<file path="config.mk">
export PLATFORM = asap7
export DESIGN_NAME = xdata_mem_arb
export DESIGN_NICKNAME = d
export VERILOG_FILES = /design/src/rtl/xdata_pkg.sv /design/src/rtl/xdata_rr_pick.sv /design/src/rtl/xdata_mem_arb.sv
export SDC_FILE = /design/constraint.sdc
export NUM_CORES = 1
export LEC_CHECK = 0
export CAP_MARGIN = 0
export CELL_PAD_IN_SITES_DETAIL_PLACEMENT = 1
export CELL_PAD_IN_SITES_GLOBAL_PLACEMENT = 1
export CORE_AREA = 1.2 1.2 9.1 10.1
export CORNER = BC
export CTS_CLUSTER_SIZE = 25
export DETAILED_ROUTE_END_ITERATION = 10
export DIE_AREA = 0 0 10.3 11.3
export DONT_BUFFER_PORTS = 1
export GPL_ROUTABILITY_DRIVEN = 0
export PLACE_DENSITY_LB_ADDON = 0.1
export SETUP_SLACK_MARGIN = 30.0
export SLEW_MARGIN = 5
export SYNTH_ARGS = -nofsm -noshare
export SYNTH_HDL_FRONTEND = slang
export SYNTH_HIERARCHICAL = 1
export SYNTH_MINIMUM_KEEP_SIZE = 0
export SYNTH_SLANG_ARGS = --single-unit
</file>
<file path="constraint.sdc">
# times in ps, capacitances in fF
create_clock -name i_clk -period 192 [get_ports i_clk]
set_clock_uncertainty 15 [all_clocks]
set_input_delay 19.2 -clock i_clk [delete_from_list [all_inputs] [get_ports i_clk]]
set_output_delay 19.2 -clock i_clk [all_outputs]
set_load 0.5 [all_outputs]
</file>
<file path="src/rtl/xdata_pkg.sv">
// Shared definitions for the xdata RAM arbiter: owner encoding, default widths
// and the peripheral addresses that live in the xdata window.
package xdata_pkg;

  localparam int unsigned XD_ADDR_W    = 9;
  localparam int unsigned XD_DATA_W    = 8;
  localparam int unsigned XD_BURST_MAX = 4;
  localparam int unsigned XD_CNT_W     = 4;

  typedef enum logic [1:0] {
    NONE = 2'b00,
    OWN0 = 2'b01,
    OWN1 = 2'b10
  } owner_e;

  // Low bits of the 16'h0200/16'h0201 peripheral window
  localparam logic [XD_ADDR_W-1:0] UART_STAT = XD_ADDR_W'(16'h0200);
  localparam logic [XD_ADDR_W-1:0] UART_DATA = XD_ADDR_W'(16'h0201);

  function automatic owner_e own_of(input logic sel);
    return sel ? OWN1 : OWN0;
  endfunction

endpackage

</file>
<file path="src/rtl/xdata_rr_pick.sv">
// Combinational winner selection: lock owner first, then lone requester,
// then round-robin priority when both request.
module xdata_rr_pick
  import xdata_pkg::*;
(
  input  logic [1:0] i_req,
  input  owner_e     i_owner,
  input  logic       i_prio,
  output logic [1:0] o_gnt_c
);

  always_comb begin
    o_gnt_c = 2'b00;
    if (i_owner == OWN0 && i_req[0]) begin
      o_gnt_c = 2'b01;
    end else if (i_owner == OWN1 && i_req[1]) begin
      o_gnt_c = 2'b10;
    end else begin
      case (i_req)
        2'b01:   o_gnt_c = 2'b01;
        2'b10:   o_gnt_c = 2'b10;
        2'b11:   o_gnt_c = i_prio ? 2'b10 : 2'b01;
        default: o_gnt_c = 2'b00;
      endcase
    end
  end

endmodule

</file>
<file path="src/rtl/xdata_mem_arb.sv">
// Two-requester round-robin arbiter for the single-port xdata RAM, with
// bounded burst locking and one-cycle read-data return to the winner.
module xdata_mem_arb
  import xdata_pkg::*;
#(
  parameter int unsigned ADDR_W    = XD_ADDR_W,
  parameter int unsigned DATA_W    = XD_DATA_W,
  parameter int unsigned BURST_MAX = XD_BURST_MAX
) (
  input  logic              i_clk,
  input  logic              i_rst,
  input  logic              i_req0,
  input  logic              i_wr0,
  input  logic              i_lock0,
  input  logic [ADDR_W-1:0] i_addr0,
  input  logic [DATA_W-1:0] i_data0,
  output logic              o_gnt0,
  output logic              o_rvalid0,
  output logic [DATA_W-1:0] o_rdata0,
  input  logic              i_req1,
  input  logic              i_wr1,
  input  logic              i_lock1,
  input  logic [ADDR_W-1:0] i_addr1,
  input  logic [DATA_W-1:0] i_data1,
  output logic              o_gnt1,
  output logic              o_rvalid1,
  output logic [DATA_W-1:0] o_rdata1,
  output logic              o_mem_wr,
  output logic [ADDR_W-1:0] o_mem_addr,
  output logic [DATA_W-1:0] o_mem_data,
  input  logic [DATA_W-1:0] i_mem_data
);

  logic [1:0]          w_req;
  logic [1:0]          w_gnt;
  logic                w_any;
  logic                w_sel;
  logic                w_wr_sel;
  logic                w_lock_sel;
  logic [ADDR_W-1:0]   w_addr_sel;
  logic [XD_CNT_W-1:0] w_cnt_inc;
  logic [XD_CNT_W-1:0] w_cnt_nxt;
  owner_e              w_owner_nxt;
  logic                w_prio_nxt;

  owner_e              r_owner;
  logic [XD_CNT_W-1:0] r_cnt;
  logic                r_prio;
  logic [ADDR_W-1:0]   r_last_addr;
  logic [1:0]          r_rvalid;
  logic [DATA_W-1:0]   r_rdata0;
  logic [DATA_W-1:0]   r_rdata1;

  // Reset masks requests so no grant or write strobe escapes during reset
  assign w_req = {i_req1, i_req0} & {2{~i_rst}};

  xdata_rr_pick u_pick (
    .i_req   (w_req),
    .i_owner (r_owner),
    .i_prio  (r_prio),
    .o_gnt_c (w_gnt)
  );

  assign w_any      = |w_gnt;
  assign w_sel      = w_gnt[1];
  assign w_wr_sel   = w_sel ? i_wr1   : i_wr0;
  assign w_lock_sel = w_sel ? i_lock1 : i_lock0;
  assign w_addr_sel = w_sel ? i_addr1 : i_addr0;
  assign w_cnt_inc  = r_cnt + XD_CNT_W'(1);

  assign o_gnt0     = w_gnt[0];
  assign o_gnt1     = w_gnt[1];
  assign o_mem_wr   = w_any & w_wr_sel;
  assign o_mem_addr = w_any ? w_addr_sel : r_last_addr;
  assign o_mem_data = w_sel ? i_data1 : i_data0;

  // Read data is forwarded in the completion cycle and held afterwards
  assign o_rvalid0 = r_rvalid[0] & ~i_rst;
  assign o_rvalid1 = r_rvalid[1] & ~i_rst;
  assign o_rdata0  = o_rvalid0 ? i_mem_data : r_rdata0;
  assign o_rdata1  = o_rvalid1 ? i_mem_data : r_rdata1;

  // Owner/burst/priority next state; any cycle without a grant drops the lock
  always_comb begin
    w_owner_nxt = NONE;
    w_cnt_nxt   = '0;
    w_prio_nxt  = r_prio;
    if (w_any) begin
      if (w_lock_sel && (w_cnt_inc < XD_CNT_W'(BURST_MAX))) begin
        w_owner_nxt = own_of(w_sel);
        w_cnt_nxt   = w_cnt_inc;
      end else begin
        w_prio_nxt  = ~w_sel;
      end
    end
  end

  always_ff @(posedge i_clk) begin
    if (i_rst) begin
      r_owner <= NONE;
      r_cnt   <= '0;
      r_prio  <= 1'b0;
    end else begin
      r_owner <= w_owner_nxt;
      r_cnt   <= w_cnt_nxt;
      r_prio  <= w_prio_nxt;
    end
  end

  always_ff @(posedge i_clk) begin
    if (i_rst) begin
      r_last_addr <= '0;
      r_rvalid    <= 2'b00;
      r_rdata0    <= '0;
      r_rdata1    <= '0;
    end else begin
      if (w_any) r_last_addr <= w_addr_sel;
      r_rvalid <= w_gnt & ~{i_wr1, i_wr0};
      if (r_rvalid[0]) r_rdata0 <= i_mem_data;
      if (r_rvalid[1]) r_rdata1 <= i_mem_data;
    end
  end

endmodule
</file>
After elaboration in Yosys (flattened, before gate mapping)
Cells that the tools add are included.
{"block": "word_totals", "output_inout_bits": 38, "wordCells": 42, "in_bits": 50, "register_bits": 34}
{"block": "classes", "reduce_logical": 6, "muxes": 12, "n_addsub": 1, "n_bitwise": 10, "magnitude_cmp": 1, "eq_ne": 5}
{"op": "$mux W8", "count": 3}
{"op": "$mux W9", "count": 2}
{"op": "$mux W2", "count": 4}
{"op": "$eq A2 B2 Y1 const B", "count": 3}
{"op": "$pmux W2 S3", "count": 1}
{"op": "$add A4 B1 Y4 const B", "count": 1}
{"op": "$and A2 B2 Y2", "count": 2}
{"op": "$eq A2 B1 Y1 const B", "count": 2}
{"op": "$lt A4 B3 Y1 const B", "count": 1}
{"op": "$not A1 Y1", "count": 4}
{"op": "$and A1 B1 Y1", "count": 3}
{"op": "$logic_and A1 B1 Y1", "count": 3}
{"op": "$reduce_or A3 Y1", "count": 1}
{"op": "$mux W1", "count": 2}
{"op": "$not A2 Y2", "count": 1}
{"op": "$reduce_and A2 Y1", "count": 1}
{"op": "$reduce_or A2 Y1", "count": 1}

Longest topological paths before layout
Gate-level depths: netlist of run 1.
{"block": "logic_depth", "ltp_word": 10, "ltp_mapped": 10, "mapped_depth_nobuf": 8}

Hierarchy
The synthesis of run 1 kept the hierarchy.
{"mod": "xdata_mem_arb", "area_per_inst_um2": 26.215, "instances": 1, "cells_each": 211, "seq_area_each_um2": 9.914}
{"mod": "xdata_rr_pick", "area_per_inst_um2": 0.452, "instances": 1, "cells_each": 5, "seq_area_each_um2": 0.000}

Worst setup path after synthesis of run 1
No wires, ideal clock.
{"block": "synth_timing", "path_kind": "input to output", "start": "input i_rst", "end": "output o_mem_data[0]", "arrival_ps": 174.8, "path_buffers": 3, "path_stages": 9, "slack_ps": -17.0, "required_time_ps": 157.8, "cell_sequence": "INVx1 -> BUFx2 -> AND2x2 -> INVx1 -> OA21x2 -> BUFx2 -> BUFx2 -> AND2x2 -> AO21x1"}
{"block": "synth_via", "elab_chain_len": 7, "elab_cells_between_ends": 11, "classes_between": "eq/ne (3); mux (4); bitwise (2); reduce/logical (2)"}
{"item": "start: declaration", "line": "xdata_mem_arb.sv:11", "source": "input logic i_rst,"}
{"item": "$not A1 Y1 *", "line": "xdata_mem_arb.sv:55", "source": "assign w_req = {i_req1, i_req0} & {2{~i_rst}};"}
{"item": "$and A2 B2 Y2 *", "line": "xdata_mem_arb.sv:55"}
{"item": "named net w_req[0]", "line": "xdata_mem_arb.sv:34", "source": "logic [1:0] w_req;"}
{"item": "$eq A2 B2 Y1 / $eq A2 B1 Y1 (equally long branches)", "line": "xdata_rr_pick.sv:19", "source": "case (i_req)"}
{"item": "$pmux W2 S3", "line": "xdata_rr_pick.sv:19"}
{"item": "$mux W2", "line": "xdata_rr_pick.sv:16", "source": "end else if (i_owner == OWN1 && i_req[1]) begin"}
{"item": "$mux W2 *", "line": "xdata_rr_pick.sv:14", "source": "if (i_owner == OWN0 && i_req[0]) begin"}
{"item": "named net o_gnt1", "line": "xdata_mem_arb.sv:25", "source": "output logic o_gnt1,"}
{"item": "$mux W8 *", "line": "xdata_mem_arb.sv:75", "source": "assign o_mem_data = w_sel ? i_data1 : i_data0;"}
{"item": "end: declaration", "line": "xdata_mem_arb.sv:30", "source": "output logic [DATA_W-1:0] o_mem_data,"}
Mark *: on every way through the listed nets, which the timed path passes. The rest lies on a longest branch.

Final worst setup path of run 1
{"block": "layout_timing", "start": "register r_owner[0]", "end": "output o_mem_addr[8]"}
{"block": "layout_via", "elab_chain_len": 6, "elab_cells_between_ends": 9, "classes_between": "eq/ne (2); mux (4); reduce/logical (3)"}
{"item": "start: declaration", "line": "xdata_mem_arb.sv:46", "source": "owner_e r_owner;"}
{"item": "start signal: assignment", "line": "xdata_mem_arb.sv:104", "source": "r_owner <= w_owner_nxt;"}
{"item": "$eq A2 B2 Y1", "line": "xdata_rr_pick.sv:16"}
{"item": "$logic_and A1 B1 Y1", "line": "xdata_rr_pick.sv:16"}
{"item": "$mux W2", "line": "xdata_rr_pick.sv:16"}
{"item": "$mux W2 *", "line": "xdata_rr_pick.sv:14"}
{"item": "$mux W9 / $reduce_or A2 Y1 (equally long branches)", "line": "xdata_mem_arb.sv:68, xdata_mem_arb.sv:64"}
{"item": "$mux W9 *"}
{"item": "end: declaration", "line": "xdata_mem_arb.sv:29", "source": "output logic [ADDR_W-1:0] o_mem_addr,"}
Every way passes the cells marked *; elsewhere a longest branch is shown, timed or not.

==> results.ini, run 1 <==
[final_layout]
fin_cells=358
diodes=0
fillers=500
fin_nets=343
drive_gt1_share_pct=63.3
register_area_sq_um=9.91
syn_to_final_growth_pct=36.0
multi_input_area_sq_um=16.3

[logic_synthesis]
synth-simple-area-share_pct=30.6
yosys_warnings=33
syn_inst=216
ys_types=23
ys.flop_type=DFFHQNx1
synth_area_sq_um=26.7
synth_comb_area_leader=simple AND/OR/NAND/NOR gates
ys_seq_area_share_pct=37.2
syn_avg_cell_area_sq_um=0.123
yosys.area_share.xor_xnor_pct=0.601
synth_seq_cells=34
yosys.area_share.adder_pct=0.492
async_flop_share_pct=0
synth-compound-area-share_pct=22.6

[critical_path]
cp-start-kind=flop
crit_type=flop to output port
critPathRequiredTime_ps=158
endpoint_kind=output port
path_max_fanout=7
worst-endpoint-arrival_ps=194

[timing]
fmax_mhz=4380
timing.final.crit_share_pct=119
setup_viol=21
grt_setup_unrepaired=yes
setup_ws_ps=-36.3
slew_headroom_pct=86.7
slew_violations=0
worstMarginPinSlew_ps=42.6
hold_violations=0
period_needed_ps=228

[routing]
wl_m3_um=346
wirelength_m2_um=235
first_iter_violations=27
detail_route.wl_per_cell_um=2.00
firstDrtPassIters=2
route.detailed.drc=0
antenna_left=0
routed-via-count=2190
dr_wl_m4_um=71
via_per_inst=6.12
wl_um=717

[cts]
root_buffer=BUFx2
cts_buffer_depth=2
numCtsBuffers=5
clk_latency_ps=38
cts_tree=done
clock-sinks=34
htree_levels=2
path_clk_slew_ps=23

[run_status]
status=finished, violations left
violations=negative setup slack

[floorplan]
fp.dieH_um=11.3
die_area_sq_um=116
rows=32
initial_utilization_pct=39.4
ios=88
coreArea_sq_um=67.7
die_w_um=10.3

[placement]
dp_cells=273
io_buffers=0
pre_cts_ws_ps=0.675
hpwl_um=466

[pwr]
power_density_nw_per_um2=17000
leakage_nw=25.4
switching_share_pct=25.2
clkPwrFrac_pct=29.2
power.switching_mw=0.155
intPower_mw=0.460
ir_drop_uv=3040
power_frac_seq_pct=47.0
power.share.combinational_pct=23.8

[grt]
grt_pass1_wl_um=1120
grt_use_total_pct=7.57
grt_max_degree=25
grt_remaining_overflow=0
grt_pass1_vias=2316

[flow_run]
cap_violations=0

[worst_hold_path]
hold_class=primary input to flop

layout make-up:
cell class	count	share of cell area (%)
multi-input combinational	157	45.0
sequential	34	27.3
timing repair buffer	82	18.6
tap	64	5.14
clock buffer	8	2.17
inverter	11	1.53
tie	2	0.241
final timing paths:
check | to | startpoint | slack, ps | depth (start not counted)
worst max-delay path | o_mem_addr[8] | r_owner[0] | -36 | 8
worst min-delay path | r_rvalid[0] | i_wr0 | 2 | 5
worst max register to register | r_prio | r_owner[0] | -11 | 9
worst min register to register | r_cnt[0] | r_cnt[2] | 32 | 1
state kept, by name (all words and copies together), names as in the netlist:
signal,cells
r_owner,2
r_cnt,4
r_last_addr,9
r_rvalid,2
r_prio,1
r_rdata1,8
r_rdata0,8
power groups by stage:
stage,clock [mW],combinational (mW),sequential [mW]
3_3_place_gp,0,0.0994,0.299
6_report,0.180,0.146,0.289
4_1_cts,0.182,0.144,0.289
5_1_grt,0.191,0.153,0.290
2_1_floorplan,0,0.0965,0.298
3_5_place_dp,0,0.101,0.299
what timing repair did:
action,in CTS,in global routing
setup buffers,4,2
pin swaps,17,21
cloned,6,0
hold buffers,65,0
hold endpoints to repair,32,0
resized for setup,31,7
endpoints found under the setup margin,52,51
Yosys cell counts, types with 5 or more instances:
library cell  count  area share, %
NOR2x1           11            3.6
BUFx2             8            2.2
OR3x1             9            3.0
AND3x1            7            2.3
AO21x1           11            3.6
DFFHQNx1         34             37
INVx1            10            1.6
OA211x2          17            7.4
NAND2x1          33             11
AND2x2           30            9.8
BUFx6f            5            2.7
OA21x2           27             10
cell families (layout without fill, tap and decap cells):
group           count (synthesis)  count (layout)
simple gates                   93              97
compound gates                 58              58
flops                          34              34
buf+inv                        28             101
fa+ha+maj                       1               1
other cells                     1               2
xor+xnor                        1               1
per-layer routing:
metal	part of all wire, %	vias up	global-route usage (%)
M7	0	-	0
M6	0	0	0
M5	8.8	0	3.36
M4	9.9	54	4.05
M3	48	131	16.7
M2	33	1134	12.8
M1	-	871	-
critical path: stages (launching register included):
cell	delay [ps]
DFFHQNx1	39
INVx1	8
INVx2	5
MAJx2	18
AOI21x1	14
BUFx3	22
AND2x4	15
OR3x1	19
OA21x2	14
cell usage in the layout (no fill, tap or decap), drive strengths merged:
cell type	instances
AND2	30
AND3	7
AND5	1
AO21	12
AO32	1
AOI21	1
BUF	90
DFFHQN	34
INV	11
MAJ	1
NAND2	33
NOR2	11
OA21	27
OA211	17
OR2	6
OR3	9
TIELO	2
XOR2	1
metrics by stage:
step                      TNS [ps]  total power [mW]  util [%]  instance area, sq um  hold WS, ps
after global routing          -814             0.635      53.6                  36.3        0.797
final                         -620             0.615      53.6                  36.3         1.65
after CTS                     -630             0.615      52.8                  35.7        0.610
after detailed placement         0             0.400      41.2                  27.9         5.45
after floorplan                  0             0.395         -                  27.1         4.21
after global placement           0             0.398      41.2                  27.9         5.33
Note: power is estimated with default switching activity, not from simulation.
==> run 2, diff against run 1 <==
--- a/config.mk
+++ b/config.mk
@@ -8,11 +8,11 @@
 export CAP_MARGIN = 0
 export CELL_PAD_IN_SITES_DETAIL_PLACEMENT = 1
 export CELL_PAD_IN_SITES_GLOBAL_PLACEMENT = 1
-export CORE_AREA = 1.2 1.2 9.1 10.1
+export CORE_AREA = 1.2 1.2 8.9 9.9
 export CORNER = BC
 export CTS_CLUSTER_SIZE = 25
 export DETAILED_ROUTE_END_ITERATION = 10
-export DIE_AREA = 0 0 10.3 11.3
+export DIE_AREA = 0 0 10.1 11.1
 export DONT_BUFFER_PORTS = 1
 export GPL_ROUTABILITY_DRIVEN = 0
 export PLACE_DENSITY_LB_ADDON = 0.1
==> run 2 against run 1 <==
The flow still finishes with violations (negative setup slack); sequential share of layout area is essentially flat; combinational power is essentially flat; power grew 4.0%; register-to-register slack lost 11 ps; via count shrank 0.78%; utilization grew 3.5 points; sequential cell count is the same; maximum frequency grew 0.11%; sequential power is essentially flat; non-clock buffer count is the same; critical path type unchanged; largest power group unchanged.
==> results.ini, run 2 (same netlist as run 1, synthesis figures left out) <==
[cts]
clk_latency_ps=38
path_clk_slew_ps=24
cts_buffer_depth=2
clock-sinks=34
htree_levels=2
cts_tree=done
root_buffer=BUFx2
numCtsBuffers=5

[pwr]
clkPwrFrac_pct=31.9
total_power_mw=0.640
intPower_mw=0.479
ir_drop_uv=3610
power_density_nw_per_um2=17600
switching_share_pct=25.2
power.share.combinational_pct=22.7
power_frac_seq_pct=45.4
leakage_nw=25.3
power.switching_mw=0.161

[worst_hold_path]
hp-start=i_wr1
holdPathEnd=r_rvalid[1]
hold_class=primary input to flop
min_path_cells=5

[timing]
worstMarginPinSlew_ps=41.8
setup_ws_ps=-36.0
period_needed_ps=228
setup_viol=24
fmax_mhz=4390
slew_violations=0
timing.final.crit_share_pct=119
slew_headroom_pct=86.9
hold_violations=0
setup_tns_ps=-709
grt_setup_unrepaired=yes

[critical_path]
r2r_start=r_owner[0]
critPathRequiredTime_ps=158
cp_slowest_cell=DFFHQNx1
path_max_fanout=9
endpoint_kind=output port
worst-endpoint-arrival_ps=194
reg2reg_slack_ps=-22
path_cells=INVx1, INVx2, MAJx2, AOI21x1, BUFx6f, AND2x2, OR3x1, OA21x2
crit_type=flop to output port
r2r-end=r_owner[0]
cp-start-kind=flop
reg2regPathDepth=11
max_stage_delay_ps=39

[routing]
firstDrtPassIters=3
first_iter_violations=24
dr_wl_m4_um=59
route.detailed.drc=0
via_per_inst=6.10
detail_route.wl_per_cell_um=1.99
wirelength_m2_um=226
antenna_left=0
wl_um=710
routed-via-count=2173
wl_m3_um=350

[floorplan]
fp.dieH_um=11.1
rows=31
die_w_um=10.1
coreArea_sq_um=63.7
ios=88
initial_utilization_pct=41.8
die_area_sq_um=112

[final_layout]
fin_nets=343
layout_common_cells=BUFx2, DFFHQNx1, AND2x2
largest_register_ff_count=9
layout_commonest_cell=BUFx2
multi_input_area_sq_um=16.3
syn_to_final_growth_pct=36.4
top_register=r_last_addr
drive_gt1_share_pct=66.3
fillers=495
register_area_sq_um=9.93
reg_top3=r_last_addr x9, r_rdata0 x8, r_rdata1 x8
diodes=0

[run_status]
status=finished, violations left
violations=negative setup slack

[grt]
grt_remaining_overflow=0
grt_pass1_vias=2331
grt_use_total_pct=7.59
grt_max_degree=26
grt_pass1_wl_um=1080

[placement]
hpwl_um=465
io_buffers=0

[flow_run]
cap_violations=0

==> run 2: worst max-delay path by stage <==
stage,from,end,slack [ps],cells past startpoint
2_1_floorplan,r_owner[0],r_last_addr[0],6,9
3_3_place_gp,r_owner[0],r_last_addr[5],4,8
3_5_place_dp,r_owner[0],r_last_addr[0],0.7,8
4_1_cts,r_owner[0],o_mem_addr[6],-36,8
5_1_grt,r_owner[1],o_mem_addr[6],-44,7
6_report,r_owner[0],o_mem_addr[1],-36,8
==> run 2: power groups by stage <==
stage | registers (mW) | clock network (mW) | logic, mW
after floorplan | 0.298 | 0 | 0.0965
after global placement | 0.298 | 0 | 0.0991
after detailed placement | 0.299 | 0 | 0.101
after CTS | 0.289 | 0.207 | 0.139
after global routing | 0.291 | 0.216 | 0.152
final | 0.290 | 0.204 | 0.145
==> run 2: cell type report <==
| cell class | instances | share of cell area (%) |
|---|---|---|
| clock inverter | 1 | 0.200 |
| clock buffer | 7 | 2.28 |
| multi-input combinational | 157 | 44.8 |
| tie | 2 | 0.240 |
| timing repair buffer | 82 | 18.7 |
| tap | 62 | 4.97 |
| inverter | 11 | 1.52 |
| sequential | 34 | 27.3 |
==> run 2: timing repair <==
| action | CTS | global route |
|---|---|---|
| setup buffers | 5 | 2 |
| hold buffers | 65 | 0 |
| endpoints found under the setup margin | 53 | 52 |
| gates cloned | 3 | 3 |
| resized for setup | 17 | 20 |
| endpoints found under the hold margin | 32 | 0 |
| pin swaps | 4 | 9 |
==> run 2: worst max-delay path, delay by kind of cell (launching register included) <==
family	cells	cell delay, ps
flops	1	39
simple gates	2	36
buf+inv	3	32
compound gates	2	28
fa+ha+maj	1	18
==> run 2: through the flow <==
step	cell area, sq um	setup slack (ps)	cells	utilization, %	hold WS [ps]
final	36.4	-36.0	356	57.1	1.73
after global routing	36.4	-43.8	356	57.1	0.335
after CTS	35.0	-36.5	351	54.9	0.284
after detailed placement	27.7	0.737	270	43.5	5.15
after global placement	27.7	3.91	270	43.5	4.71
after floorplan	27.1	6.01	217	-	4.21
==> run 2: per-layer routing <==
| metal | global-route usage [%] | share of wire (%) |
|---|---|---|
| M7 | 0 | 0 |
| M6 | 0 | 0 |
| M5 | 4.66 | 10 |
| M4 | 3.46 | 8.3 |
| M3 | 16.0 | 49 |
| M2 | 12.9 | 32 |
